[config.mk]
export PLATFORM = asap7
export DESIGN_NAME = elevator_car_scheduler
export DESIGN_NICKNAME = d
export VERILOG_FILES = /design/src/rtl/elevator_car_scheduler.sv
export SDC_FILE = /design/constraint.sdc
export NUM_CORES = 1
export LEC_CHECK = 0
export BUFFER_PORTS_ARGS = -buffer_cell BUFx2_ASAP7_75t_R
export CAP_MARGIN = 5
export CORE_MARGIN = 2.5
export CORE_UTILIZATION = 40
export CORNER = TC
export CTS_CLUSTER_SIZE = 25
export DETAILED_ROUTE_END_ITERATION = 8
export PLACE_DENSITY_LB_ADDON = 0.12
export SLEW_MARGIN = 40
export SYNTH_ARGS = -nofsm -noshare
export SYNTH_HDL_FRONTEND = slang
export SYNTH_SLANG_ARGS = --single-unit
[constraint.sdc]
# times in ps, capacitances in fF
create_clock -name clk -period 1240 [get_ports clk]
set_clock_uncertainty 15 [all_clocks]
set_input_delay 248 -clock clk [delete_from_list [all_inputs] [get_ports clk]]
set_output_delay 248 -clock clk [all_outputs]
set_load 1 [all_outputs]
[src/rtl/elevator_car_scheduler.sv]
// Per-car SCAN scheduler: merges car-panel and hall requests into a pending
// vector, sequences motor travel floor by floor and holds the door at each stop.
module elevator_car_scheduler #(
  parameter int NUM_FLOORS       = 7,
  parameter int FLOOR_W          = 3,
  parameter int TRAVEL_CYCLES    = 4,
  parameter int DOOR_OPEN_CYCLES = 8
) (
  input  logic                  clk,
  input  logic                  reset,
  input  logic                  car_req_wr_n,
  input  logic [FLOOR_W-1:0]    car_req_floor,
  input  logic [NUM_FLOORS-1:0] hall_call,
  output logic [FLOOR_W-1:0]    current_floor,
  output logic                  motor_up,
  output logic                  motor_dn,
  output logic                  door_open,
  output logic [NUM_FLOORS-1:0] pending,
  output logic                  dir_up,
  output logic                  busy
);

  localparam logic [1:0] S_IDLE = 2'd0;
  localparam logic [1:0] S_MOVE = 2'd1;
  localparam logic [1:0] S_DOOR = 2'd2;

  localparam int TC_W = $clog2(TRAVEL_CYCLES + 1);
  localparam int DC_W = $clog2(DOOR_OPEN_CYCLES + 1);

  localparam logic [TC_W-1:0]    TRAVEL_RELOAD = TC_W'(TRAVEL_CYCLES - 1);
  localparam logic [DC_W-1:0]    DOOR_LOAD     = DC_W'(DOOR_OPEN_CYCLES - 1);
  localparam logic [DC_W-1:0]    DOOR_HOLD     = DC_W'(DOOR_OPEN_CYCLES);
  localparam logic [FLOOR_W-1:0] TOP_FLOOR     = FLOOR_W'(NUM_FLOORS - 1);
  localparam logic [NUM_FLOORS-1:0] NO_FLOORS  = {NUM_FLOORS{1'b0}};

  function automatic logic [NUM_FLOORS-1:0] floor_onehot(input logic [FLOOR_W-1:0] f);
    logic [NUM_FLOORS-1:0] v;
    v = {NUM_FLOORS{1'b0}};
    for (int i = 0; i < NUM_FLOORS; i++) begin
      v[i] = (int'(f) == i);
    end
    return v;
  endfunction

  logic [1:0]            r_state;
  logic [FLOOR_W-1:0]    r_floor;
  logic                  r_dir_up;
  logic                  r_motor_up;
  logic                  r_motor_dn;
  logic                  r_door_open;
  logic                  r_busy;
  logic [NUM_FLOORS-1:0] r_pending;
  logic [TC_W-1:0]       r_travel_cnt;
  logic [DC_W-1:0]       r_door_cnt;

  logic [NUM_FLOORS-1:0] w_req_vec;
  logic [NUM_FLOORS-1:0] w_set_vec;
  logic [NUM_FLOORS-1:0] w_hold_vec;
  logic [NUM_FLOORS-1:0] w_clear_vec;
  logic                  w_above;
  logic                  w_below;
  logic [FLOOR_W-1:0]    w_step_floor;
  logic                  w_at_limit;
  logic                  w_enter_door;
  logic [FLOOR_W-1:0]    w_door_floor;
  logic [1:0]            w_state_nxt;
  logic [FLOOR_W-1:0]    w_floor_nxt;
  logic                  w_dir_nxt;
  logic                  w_mup_nxt;
  logic                  w_mdn_nxt;
  logic                  w_door_nxt;
  logic [TC_W-1:0]       w_tcnt_nxt;
  logic [DC_W-1:0]       w_dcnt_nxt;

  // Out-of-range floor codes from the car panel are dropped here
  always_comb begin
    w_req_vec = NO_FLOORS;
    if (!car_req_wr_n && (int'(car_req_floor) < NUM_FLOORS)) begin
      w_req_vec = floor_onehot(car_req_floor);
    end else begin
      w_req_vec = NO_FLOORS;
    end
    w_set_vec = hall_call | w_req_vec;
  end

  always_comb begin
    w_above = 1'b0;
    w_below = 1'b0;
    for (int i = 0; i < NUM_FLOORS; i++) begin
      w_above = w_above | (r_pending[i] & (i > int'(r_floor)));
      w_below = w_below | (r_pending[i] & (i < int'(r_floor)));
    end
  end

  assign w_step_floor = r_dir_up ? (r_floor + FLOOR_W'(1)) : (r_floor - FLOOR_W'(1));
  assign w_at_limit   = r_dir_up ? (r_floor == TOP_FLOOR) : (r_floor == FLOOR_W'(0));

  always_comb begin
    w_state_nxt  = r_state;
    w_floor_nxt  = r_floor;
    w_dir_nxt    = r_dir_up;
    w_mup_nxt    = r_motor_up;
    w_mdn_nxt    = r_motor_dn;
    w_door_nxt   = r_door_open;
    w_tcnt_nxt   = r_travel_cnt;
    w_dcnt_nxt   = r_door_cnt;
    w_enter_door = 1'b0;
    w_door_floor = r_floor;
    w_hold_vec   = NO_FLOORS;
    w_clear_vec  = NO_FLOORS;

    case (r_state)
      S_IDLE: begin
        if (r_pending[r_floor]) begin
          w_enter_door = 1'b1;
        end else if (w_above && w_below) begin
          w_state_nxt = S_MOVE;
          w_mup_nxt   = r_dir_up;
          w_mdn_nxt   = ~r_dir_up;
          w_tcnt_nxt  = TRAVEL_RELOAD;
        end else if (w_above) begin
          w_state_nxt = S_MOVE;
          w_dir_nxt   = 1'b1;
          w_mup_nxt   = 1'b1;
          w_mdn_nxt   = 1'b0;
          w_tcnt_nxt  = TRAVEL_RELOAD;
        end else if (w_below) begin
          w_state_nxt = S_MOVE;
          w_dir_nxt   = 1'b0;
          w_mup_nxt   = 1'b0;
          w_mdn_nxt   = 1'b1;
          w_tcnt_nxt  = TRAVEL_RELOAD;
        end else begin
          w_state_nxt = S_IDLE;
        end
      end
      S_MOVE: begin
        if (r_travel_cnt != TC_W'(0)) begin
          w_tcnt_nxt = r_travel_cnt - TC_W'(1);
        end else if (w_at_limit) begin
          // Never drive past the shaft ends, even if pending is inconsistent
          w_state_nxt = S_IDLE;
          w_mup_nxt   = 1'b0;
          w_mdn_nxt   = 1'b0;
        end else begin
          w_floor_nxt = w_step_floor;
          if (r_pending[w_step_floor]) begin
            w_enter_door = 1'b1;
            w_door_floor = w_step_floor;
          end else begin
            w_tcnt_nxt = TRAVEL_RELOAD;
          end
        end
      end
      S_DOOR: begin
        if (w_set_vec[r_floor]) begin
          w_hold_vec = floor_onehot(r_floor);
          w_dcnt_nxt = DOOR_HOLD;
        end else if (r_door_cnt != DC_W'(0)) begin
          w_dcnt_nxt = r_door_cnt - DC_W'(1);
        end else begin
          w_state_nxt = S_IDLE;
          w_door_nxt  = 1'b0;
          w_mup_nxt   = 1'b0;
          w_mdn_nxt   = 1'b0;
        end
      end
      default: begin
        w_state_nxt = S_IDLE;
        w_mup_nxt   = 1'b0;
        w_mdn_nxt   = 1'b0;
        w_door_nxt  = 1'b0;
        w_tcnt_nxt  = TC_W'(0);
        w_dcnt_nxt  = DC_W'(0);
      end
    endcase

    // A same-cycle request for the served floor extends the door instead of latching
    if (w_enter_door) begin
      w_state_nxt = S_DOOR;
      w_mup_nxt   = 1'b0;
      w_mdn_nxt   = 1'b0;
      w_door_nxt  = 1'b1;
      w_clear_vec = floor_onehot(w_door_floor);
      w_dcnt_nxt  = w_set_vec[w_door_floor] ? DOOR_HOLD : DOOR_LOAD;
    end else begin
      w_clear_vec = NO_FLOORS;
    end
  end

  always_ff @(posedge clk or posedge reset) begin
    if (reset) begin
      r_state      <= S_IDLE;
      r_floor      <= FLOOR_W'(0);
      r_dir_up     <= 1'b1;
      r_motor_up   <= 1'b0;
      r_motor_dn   <= 1'b0;
      r_door_open  <= 1'b0;
      r_busy       <= 1'b0;
      r_pending    <= NO_FLOORS;
      r_travel_cnt <= TC_W'(0);
      r_door_cnt   <= DC_W'(0);
    end else begin
      r_state      <= w_state_nxt;
      r_floor      <= w_floor_nxt;
      r_dir_up     <= w_dir_nxt;
      r_motor_up   <= w_mup_nxt;
      r_motor_dn   <= w_mdn_nxt;
      r_door_open  <= w_door_nxt;
      r_busy       <= (w_state_nxt != S_IDLE);
      r_pending    <= (r_pending | (w_set_vec & ~w_hold_vec)) & ~w_clear_vec;
      r_travel_cnt <= w_tcnt_nxt;
      r_door_cnt   <= w_dcnt_nxt;
    end
  end

  assign current_floor = r_floor;
  assign motor_up      = r_motor_up;
  assign motor_dn      = r_motor_dn;
  assign door_open     = r_door_open;
  assign pending       = r_pending;
  assign dir_up        = r_dir_up;
  assign busy          = r_busy;

endmodule

-- Yosys cells after proc, flatten, opt, wreduce, memory -nomap -nowiden
Cells that the tools add are included.
- bitwise operators: 36
- add/sub/neg operators: 4
- order comparisons: 17
- multiplexer cells: 64
- equal/unequal tests: 33
- reduce and logical (&&, ||, !) cells: 19
- operators by type and width (cell ; number):
    equality test 3 bit, second input constant ; 13
    two-way mux 3 bit ; 12
    two-way mux 7 bit ; 4
    two-way mux 1 bit ; 27
    != test 3 bit, second input constant ; 7
    equality test 3 x 2 -> 1 bit, second input constant ; 6
    two-way mux 4 bit ; 4
    bitwise AND 7 bit ; 2
    inverter 7 bit ; 2
    bitwise OR 7 bit ; 2
    bitwise AND 1 bit ; 13
    binary-select mux 1 bit (select 3 bit) ; 4
    logical NOT 3 bit ; 4
    less-than comparator 3 x 4 -> 1 bit, second input constant ; 3
    two-way mux 2 bit ; 6
    bitwise OR 1 bit ; 11
    greater-than comparator 3 bit, first input constant ; 3
    less-than comparator 3 bit, first input constant ; 3
    one-hot mux 3 bit (3 select lines) ; 1
    != test 4 bit, second input constant ; 2
    one-hot mux 4 bit (2 select lines) ; 1
    greater-than comparator 2 x 3 -> 1 bit, first input constant ; 2
    less-than comparator 1 x 3 -> 1 bit, first input constant ; 2
    less-than comparator 2 x 3 -> 1 bit, first input constant ; 2
    other kinds (26) ; 37
- output and inout bits: 15
- input bits: 13
- flip-flop bits (word level): 24

-- Logic depth before layout (Yosys ltp)
Gate-level depths: netlist (run 1).
- word-level depth: 15
- gate-level depth with buffers: 10

-- Least setup slack after synthesis (run 1)
Ideal clock, no wire load.
- path kind: input to register
- from: in car_req_floor[0]
- to: reg r_door_cnt[1]
- path buffers: 2
- setup time: 8.5 ps
- data arrival time: 512.7 ps
- path slack: 703.8 ps
- cell stages on the path: 10
- cell sequence: BUFx2 OR4x1 AND3x1 AO211x2 AND3x1 AO31x2 AO32x1 BUFx6f OR3x1 OA22x2
- longest elaborated chain between the ends: 9
- elaborated cells between the ends (all ways): 21
- those cells by class: order compare (1); eq/ne (7); mux (9); bitwise (1); reduce/logical (3)
- RTL lines (item ; line ; RTL):
    start: declaration ; 12 ; input logic [FLOOR_W-1:0] car_req_floor,
    less-than comparator 3 bit ; 78 ; if (!car_req_wr_n && (int'(car_req_floor) < NUM_FLOORS)) begin
    logical AND 1 bit ; 78 ;
    two-way mux 7 bit (*) ; 78 ;
    bitwise OR 7 bit (*) ; 83 ; w_set_vec = hall_call | w_req_vec;
    binary-select mux 1 bit (select 3 bit) ; 156 ; if (w_set_vec[r_floor]) begin
    two-way mux 1 bit (not written as such) ; 156 ;
    two-way mux 4 bit ; 156 ;
    one-hot mux 4 bit (2 select lines) ; 112 ; case (r_state)
    two-way mux 4 bit ; 179 ; if (w_enter_door) begin
    end signal: assignment ; 213 ; r_door_cnt <= w_dcnt_nxt;
    end: declaration ; 54 ; logic [DC_W-1:0] r_door_cnt;
Mark *: on every way between the ends. The rest lies on a longest branch, timed or not. The select of a mux whose other input is x is not followed.
A chain may end at the register's enable or synchronous reset.

-- Worst setup path after layout (run 1)
- from: reg r_floor[1], in the netlist current_floor[1]
- to: out current_floor[1]
- RTL lines (item ; line ; RTL):
    start: declaration ; 46 ; logic [FLOOR_W-1:0] r_floor;
    start signal: assignment ; 205 ; r_floor <= w_floor_nxt;
    end: declaration ; 14 ; output logic [FLOOR_W-1:0] current_floor,
No word-level cell between the ends.

==> impl_metrics.json, run 1 <==
{
  "status": "completed",
  "synthTopCellsByCount": "INVx1 (32), DFFASRHQNx1 (24), OA21x2 (20)",
  "grt_max_degree": 29,
  "multi_input_area_um2": 24.42,
  "p_leak_nw": 30.06,
  "avgSynthCellArea_um2": 0.1275,
  "synth.distinct_cells": 41,
  "powerDensity_mw_per_mm2": 4856,
  "path_clk_slew_ps": 46,
  "grt_most_used_layer": "M2",
  "ir_drop_mv": 1.012,
  "setup_viol": 0,
  "regArea_um2": 9.098,
  "synth_comb_area_leader": "compound AO/OA/AOI/OAI gates",
  "buffer_ports.inserted": 27,
  "cts_root_buf": "BUFx2",
  "drc": 0,
  "fin_nets": 342,
  "p_total_w": 0.0001974,
  "nFillCells": 494,
  "cts_resized": 0,
  "wl_per_cell_um": 2.066,
  "yosys_warnings": 1,
  "start_util_pct": 41.80,
  "critPathCaptureType": "output pin",
  "area_delta_synth_final_pct": 11.47,
  "ys_ff_latch": 24,
  "use_m3_pct": 9.087,
  "wirelength_um": 818,
  "hpwl_um": 648.6,
  "grt_pass1_wl_um": 1291,
  "slew_violations": 0,
  "m4_usage_pct": 1.620,
  "cts_hold_buf": 0,
  "grt_pass1_vias": 2480,
  "viasPerCell": 7.051,
  "grt.overflow.total": 0,
  "insertedDiodeCount": 0,
  "grtUsagem2_pct": 10.62,
  "start_kind": "flop",
  "rows": 34,
  "synth.top_cells.by_area": "DFFASRHQNx1 (25%), OA21x2 (5.6%), AO211x2 (5.1%)",
  "ys_seq_area_share_pct": 24.95,
  "synth_compound_area_share_pct": 36.67,
  "clock_latency_ps": 52,
  "synthDominantAreaCellType": "DFFASRHQNx1",
  "gp_congestion": 0.5236,
  "ant_nets": 0,
  "drtIter0Drc": 57,
  "tritoncts": "done",
  "hold_path_class": "reg -> reg",
  "post-route-util_pct": 46.59,
  "max_freq_mhz": 1875,
  "die_h_um": 14.55,
  "synth-xor-area-share_pct": 2.679,
  "via_count": 2792,
  "cp_max_fo": 28,
  "synthCells": 286,
  "die-area_um2": 211.6,
  "setup_ws_ps": 706.7,
  "syn_area_um2": 36.47,
  "yosys.area_share.simple_pct": 27.63,
  "die_x_um": 14.55,
  "maxCapViolCount": 0,
  "period_share_pct": 43.01,
  "yosysTopAreaCellShare_pct": 24.95,
  "track_usage_pct": 4.618,
  "crit_required_ps": 977,
  "yosysMostFrequentCell": "INVx1",
  "drive_gt1_share_pct": 34.76,
  "dp_cells": 392,
  "synth-async-reset-ratio_pct": 100.0,
  "cts_buffers": 3,
  "arrival_ps": 270,
  "core_um2": 87.25,
  "ctsHtreeMaxLevel": 1,
  "pre_cts_ws_ps": 681.8,
  "finalNonFillerCells": 396,
  "tightest_slew_ps": 106.7,
  "cts.sinks": 24,
  "ioPinCount": 28,
  "hold_viol_final": 0,
  "clockBufferDepth": 2,
  "rsz0062_at_grt": "no",
  "first_pass_iters": 2,
  "synth_ff_type": "DFFASRHQNx1",
  "relSlewSlack_pct": 66.67,
  "finalCriticalPeriod_ps": 533.3,
  "fin_setup_tns_ps": 0,
  "synthAdderAreaFrac_pct": 0,
  "criticalPathCategory": "reg -> out",
  "cts_setup_buffers": 0
}
## worst paths after layout
check,start,to,slack (ps),cells past startpoint
min in group asynchronous,reset,motor_dn,195,2
worst min register to register,r_travel_cnt[2],r_travel_cnt[2],39,1
worst max register to register,current_floor[1],r_door_cnt[1],752,9
worst max-delay path,current_floor[1],current_floor[1],707,3
worst min-delay path,r_travel_cnt[2],r_travel_cnt[2],39,1
max in group asynchronous,reset,dir_up,962,2
## layout make-up
| cell class | instances | share of cell area, % |
|---|---|---|
| Multi-Input combinational cell | 213 | 60.08 |
| Sequential cell | 24 | 22.38 |
| Timing Repair Buffer | 30 | 5.488 |
| Tap cell | 68 | 4.878 |
| Inverter | 33 | 3.623 |
| Tie cell | 24 | 2.582 |
| Clock buffer | 4 | 0.9684 |
## per-stage QoR
| stage | hold slack, ps | instance area, um^2 |
|---|---|---|
| 3_3_place_gp | 40.35 | 40.24 |
| 4_1_cts | 39.86 | 40.65 |
| 5_1_grt | 42.99 | 40.65 |
| 2_1_floorplan | 38.26 | 37.47 |
| 6_report | 38.84 | 40.65 |
| 3_5_place_dp | 41.35 | 40.26 |
## per-layer routing
metal	routed length, um	part of all wire, %
M2	337	41
M3	399	49
M4	61	7.5
M5	21	2.6
M6	0	0
M7	0	0
## logic make-up after synthesis
family          after synthesis
other cells                   1
simple gates                105
xor+xnor                      6
flops                        24
compound gates              102
buf+inv                      48
## power by group
group	internal [W]	switching [W]	total, W
sequential	0.0000326	0.00000932	0.0000420
clock	0.00000522	0.00000759	0.0000128
combinational	0.0000641	0.0000785	0.000143
## cell usage in the layout, fill, tap and decap left out, types with 4 or more instances in the layout
cell type,n
AND2x2,17
AND3x1,15
AND4x1,7
AO211x2,8
AO21x1,18
AO221x1,6
AOI21x1,12
AOI22x1,5
BUFx2,30
DFFASRHQNx1,24
INVx1,31
NAND2x1,17
NAND3x1,4
NOR2x1,9
NOR3x1,4
OA211x2,5
OA21x2,20
OA22x2,4
OAI21x1,10
OR2x2,10
OR3x1,13
OR4x1,6
TIEHIx1,24
XNOR2x2,4
## flip-flops by register name, summed over array words and instances (netlist names)
name,flops
r_travel_cnt,3
motor_up,1
dir_up,1
r_state,2
current_floor,3
r_door_cnt,4
pending,7
motor_dn,1
busy,1
door_open,1
## critical path, cell delays in order (launching register included)
cell and delay, ps:
DFFASRHQNx1 63, BUFx3 49, INVx1 59, BUFx2 39
Note: power is estimated with default switching activity, not from simulation.
==> run 2, diff against run 1 <==
==> constraint.sdc (replaced) <==
# times in ps, capacitances in fF
create_clock -name clk -period 430 [get_ports clk]
set_clock_uncertainty 15 [all_clocks]
set_input_delay 86 -clock clk [delete_from_list [all_inputs] [get_ports clk]]
set_output_delay 86 -clock clk [all_outputs]
set_load 1 [all_outputs]
==> run 2 against run 1 <==
  * Hold slack lost 4.8 ps
  * Final cell count grew 3.8%
  * Core utilization grew 1.7 points
  * Count of clock-buffer cells in the layout is the same
  * Flip-flop and latch count is the same
  * Total power grew to 3.0 times the previous value
  * Cell area grew 3.7%
  * Non-clock buffer count grew 15
  * Critical endpoint is now pending[0]
  * Largest power group unchanged
  * Highest routed layer unchanged
==> impl_metrics.json, run 2 (same netlist as run 1, synthesis figures left out) <==
{
  "track_usage_pct": 4.734,
  "first_pass_iters": 3,
  "wl_m3_um": 404,
  "ctsHtreeMaxLevel": 1,
  "drt-m2-wl_um": 346,
  "cp_slowest_cell": "DFFASRHQNx1",
  "start_kind": "flop",
  "tritoncts": "done",
  "fin_setup_tns_ps": 0,
  "grt.overflow.total": 0,
  "drtIter0Drc": 67,
  "criticalPathCategory": "reg -> reg",
  "fin_nets": 357,
  "rr_worst_depth": 9,
  "r2r_end": "pending[0]",
  "critical_path.max_stage_delay_ps": 73,
  "core_um2": 87.25,
  "finalCriticalPeriod_ps": 422.5,
  "tightest_slew_ps": 109.2,
  "wl_m4_um": 68,
  "viasPerCell": 6.990,
  "clockBufferDepth": 2,
  "clock_latency_ps": 52,
  "wirelength_um": 847,
  "setup_viol": 0,
  "hold_viol_final": 0,
  "hold_path_class": "in -> async",
  "grt_pass1_vias": 2554,
  "cp_max_fo": 12,
  "period_share_pct": 98.25,
  "ir_drop_mv": 3.613,
  "path_clk_slew_ps": 45,
  "die_h_um": 14.55,
  "die_x_um": 14.55,
  "wl_per_cell_um": 2.061,
  "final_cell_mix": "INVx1 (31), BUFx2 (30), DFFASRHQNx1 (24), TIEHIx1 (24), OA21x2 (20)",
  "largest_reg_flops": 7,
  "crit_buf_inv": 2,
  "max_freq_mhz": 2367,
  "drive_gt1_share_pct": 37.61,
  "cts.sinks": 24,
  "cp.depth": 9,
  "startpoint": "current_floor[1]",
  "cts_resized": 0,
  "maxCapViolCount": 0,
  "p_leak_nw": 32.96,
  "relSlewSlack_pct": 65.86,
  "ant_nets": 0,
  "start_util_pct": 41.80,
  "rsz0062_at_grt": "no",
  "reg2reg_from": "current_floor[1]",
  "crit_chain": "BUFx6f, XOR2x2, OR3x1, AO32x2, AOI21x1, BUFx3, AO21x1, NOR3x1, AOI22x1",
  "grt_max_degree": 26,
  "cts_root_buf": "BUFx2",
  "via_count": 2873,
  "slew_violations": 0,
  "path_delay_family": "compound AO/OA/AOI/OAI gates",
  "critPathCaptureType": "flop",
  "die-area_um2": 211.6,
  "final_common_cell": "INVx1",
  "powerDensity_mw_per_mm2": 14290,
  "arrival_ps": 440,
  "cts_buffers": 3,
  "grt_pass1_wl_um": 1317,
  "status": "completed",
  "ioPinCount": 28,
  "buffer_ports.inserted": 27,
  "cts_hold_buf": 0,
  "area_delta_synth_final_pct": 15.55,
  "placed_area_um2": 41.60,
  "crit_required_ps": 448,
  "drc": 0,
  "fin_area_um2": 42.14,
  "insertedDiodeCount": 0,
  "gp_congestion": 0.5408,
  "regToRegSetupSlack_ps": 8,
  "rows": 34,
  "hpwl_um": 695.8
}
[run 2: through the flow]
stage               total power, W  hold WS [ps]  cells  util, %  setup WS [ps]
finish                   0.0006019         34.07    411    48.30          7.525
global route             0.0006284         36.05    411    48.30          1.048
CTS                      0.0006001         35.63    410    48.13          12.81
detailed placement       0.0005635         41.90    406    47.68          17.28
global placement         0.0005637         41.60    406    47.66          21.04
floorplan                0.0004944         38.26    309        -          8.728
[run 2: cell type report]
class / instances / area [um^2]
Timing Repair Buffer: 45 / 3.718
Tie cell: 24 / 1.050
Inverter: 33 / 1.473
Clock buffer: 4 / 0.3937
Tap cell: 68 / 1.983
Fill cell: 494 / 45.11
Multi-Input combinational cell: 213 / 24.42
Sequential cell: 24 / 9.098
[run 2: timing repair]
action                                  in CTS  in global routing
setup buffers                                0                  1
endpoints found under the hold margin        0                  0
endpoints found under the setup margin       0                  3
[run 2: routing by layer]
layer,part of all wire [%],GRT usage (%)
M2,41,10.64
M5,3.2,1.232
M3,48,9.467
M4,8.0,1.508
M6,0,0
M7,0,0
[run 2: worst max-delay path by stage]
| stage | end | slack (ps) |
|---|---|---|
| global placement | r_travel_cnt[1] | 21 |
| CTS | pending[0] | 13 |
| global route | pending[0] | 1 |
| floorplan | r_door_cnt[1] | 9 |
| detailed placement | r_travel_cnt[1] | 17 |
| finish | pending[0] | 8 |
[run 2: where the power goes]
group | total, W | internal, W | switching (W)
clock network | 0.0000371 | 0.0000151 | 0.0000220
registers | 0.000121 | 0.0000941 | 0.0000270
logic | 0.000444 | 0.000208 | 0.000235
==> run 3, diff against run 2 <==
--- a/config.mk
+++ b/config.mk
@@ -8,7 +8,7 @@
 export BUFFER_PORTS_ARGS = -buffer_cell BUFx2_ASAP7_75t_R
 export CAP_MARGIN = 5
 export CORE_MARGIN = 2.5
-export CORE_UTILIZATION = 40
+export CORE_UTILIZATION = 54
 export CORNER = TC
 export CTS_CLUSTER_SIZE = 25
 export DETAILED_ROUTE_END_ITERATION = 8
==> run 3 against run 2 <==
  * Routed wire length is 4.7% lower
  * Highest routed layer unchanged
  * Total power decreased by 1.4%
  * Worst setup slack improved by 3.5 ps
  * First-iteration DRC count down 1.5%
==> impl_metrics.json, run 3 (same netlist as run 1, synthesis figures left out) <==
{
  "clock_latency_ps": 51,
  "ctsHtreeMaxLevel": 1,
  "cts.sinks": 24,
  "tightest_slew_ps": 105.4,
  "core_um2": 63.85,
  "area_delta_synth_final_pct": 14.43,
  "grt.overflow.total": 0,
  "path_clk_slew_ps": 43,
  "insertedDiodeCount": 0,
  "grt_max_degree": 25,
  "drtIter0Drc": 66,
  "finalNonFillerCells": 401,
  "critical_path.max_stage_delay_ps": 95,
  "cts_resized": 0,
  "crit_buf_inv": 1,
  "hold_path_class": "in -> async",
  "cpMostUsedCell": "OR3x1",
  "path_delay_family": "simple AND/OR/NAND/NOR gates",
  "drt-m2-wl_um": 289,
  "criticalPathCategory": "reg -> reg",
  "crit_required_ps": 451,
  "cts_buffers": 3,
  "largest_reg_flops": 7,
  "ioPinCount": 28,
  "tritoncts": "done",
  "powerDensity_mw_per_mm2": 14230,
  "setup_viol": 0,
  "crit_chain": "XNOR2x1, OR3x1, AO32x2, AOI21x1, BUFx3, OR4x1, AND4x1, OR3x1, OA22x2",
  "post-route-util_pct": 65.36,
  "maxCapViolCount": 0,
  "ant_nets": 0,
  "period_share_pct": 97.44,
  "final_cell_mix": "INVx1 (31), BUFx2 (30), DFFASRHQNx1 (24), TIEHIx1 (24), OA21x2 (20)",
  "cp_max_fo": 7,
  "viasPerCell": 7.232,
  "die_x_um": 13.22,
  "start_util_pct": 57.11,
  "p_leak_nw": 32.69,
  "nFillCells": 387,
  "status": "completed",
  "fin_nets": 357,
  "cts_root_buf": "BUFx2",
  "dp_cells": 394,
  "drc": 0,
  "ir_drop_mv": 3.350,
  "startpoint": "current_floor[1]",
  "final_common_cell": "INVx1",
  "clockBufferDepth": 2,
  "reg2reg_from": "current_floor[1]",
  "relSlewSlack_pct": 67.05,
  "wl_m4_um": 90,
  "wl_per_cell_um": 2.012,
  "cp.depth": 9,
  "hpwl_um": 660.2,
  "slew_violations": 0,
  "gp_congestion": 0.5484,
  "buffer_ports.inserted": 27,
  "wirelength_um": 807,
  "rows": 29,
  "setup.worst_path.end": "r_door_cnt[1]",
  "via_count": 2900,
  "fin_setup_tns_ps": 0,
  "first_pass_iters": 2,
  "r2r_end": "r_door_cnt[1]",
  "rr_worst_depth": 9,
  "max_freq_mhz": 2387,
  "cp_slowest_cell": "DFFASRHQNx1",
  "finalCriticalPeriod_ps": 419.0,
  "die-area_um2": 174.7,
  "drive_gt1_share_pct": 37.61,
  "track_usage_pct": 5.416,
  "grt_pass1_wl_um": 1276,
  "start_kind": "flop",
  "arrival_ps": 440,
  "grt_pass1_vias": 2578,
  "die_h_um": 13.22,
  "top_layer": "M5",
  "wl_m3_um": 406,
  "hold_viol_final": 0,
  "critPathCaptureType": "flop",
  "regToRegSetupSlack_ps": 11
}
[run 3: per-stage QoR]
step | setup WS, ps | instance area [um^2] | power [W] | hold slack, ps
floorplan | 8.728 | 37.47 | 0.0004944 | 38.26
global placement | 20.92 | 41.06 | 0.0005526 | 40.61
detailed placement | 16.57 | 41.07 | 0.0005545 | 42.44
CTS | 6.650 | 41.47 | 0.0005896 | 35.36
global route | -0.3008 | 41.73 | 0.0006168 | 36.65
finish | 11.00 | 41.73 | 0.0005937 | 35.50
[run 3: layer usage]
layer  vias to the layer above  GRT usage, %
M5                           0         1.073
M1                        1121             -
M2                        1570         11.86
M6                           0             0
M7                           -             0
M4                          22         1.680
M3                         187         11.41
[run 3: worst reg2reg max path: stages (launching register included)]
cell	delay (ps)
DFFASRHQNx1	95
XNOR2x1	43
OR3x1	40
AO32x2	47
AOI21x1	30
BUFx3	33
OR4x1	23
AND4x1	34
OR3x1	21
OA22x2	23
[run 3: power breakdown]
group          internal [W]  switching, W
Combinational      0.000203      0.000230
Sequential        0.0000942     0.0000303
Clock             0.0000150     0.0000209
[run 3: how the worst min path moves through the flow]
stage | end | slack, ps | depth (start not counted)
floorplan | r_travel_cnt[2] | 38 | 1
global placement | r_travel_cnt[2] | 41 | 1
detailed placement | motor_up | 42 | 1
CTS | r_travel_cnt[2] | 35 | 2
global route | motor_up | 37 | 2
finish | motor_up | 36 | 2
[run 3: layout make-up]
type	count	area [um^2]	share of cell area, %
tie cells	24	1.050	2.516
clock buffers	4	0.3937	0.9434
well taps	58	1.691	4.053
inverters	33	1.473	3.529
multi-input cells	213	24.42	58.53
flip-flops and latches	24	9.098	21.80
repair buffers	45	3.601	8.630
[run 3: what timing repair did]
item / in CTS / in global routing
hold buffers: 0 / 0
endpoints found under the setup margin: 0 / 4
setup buffers: 0 / 3
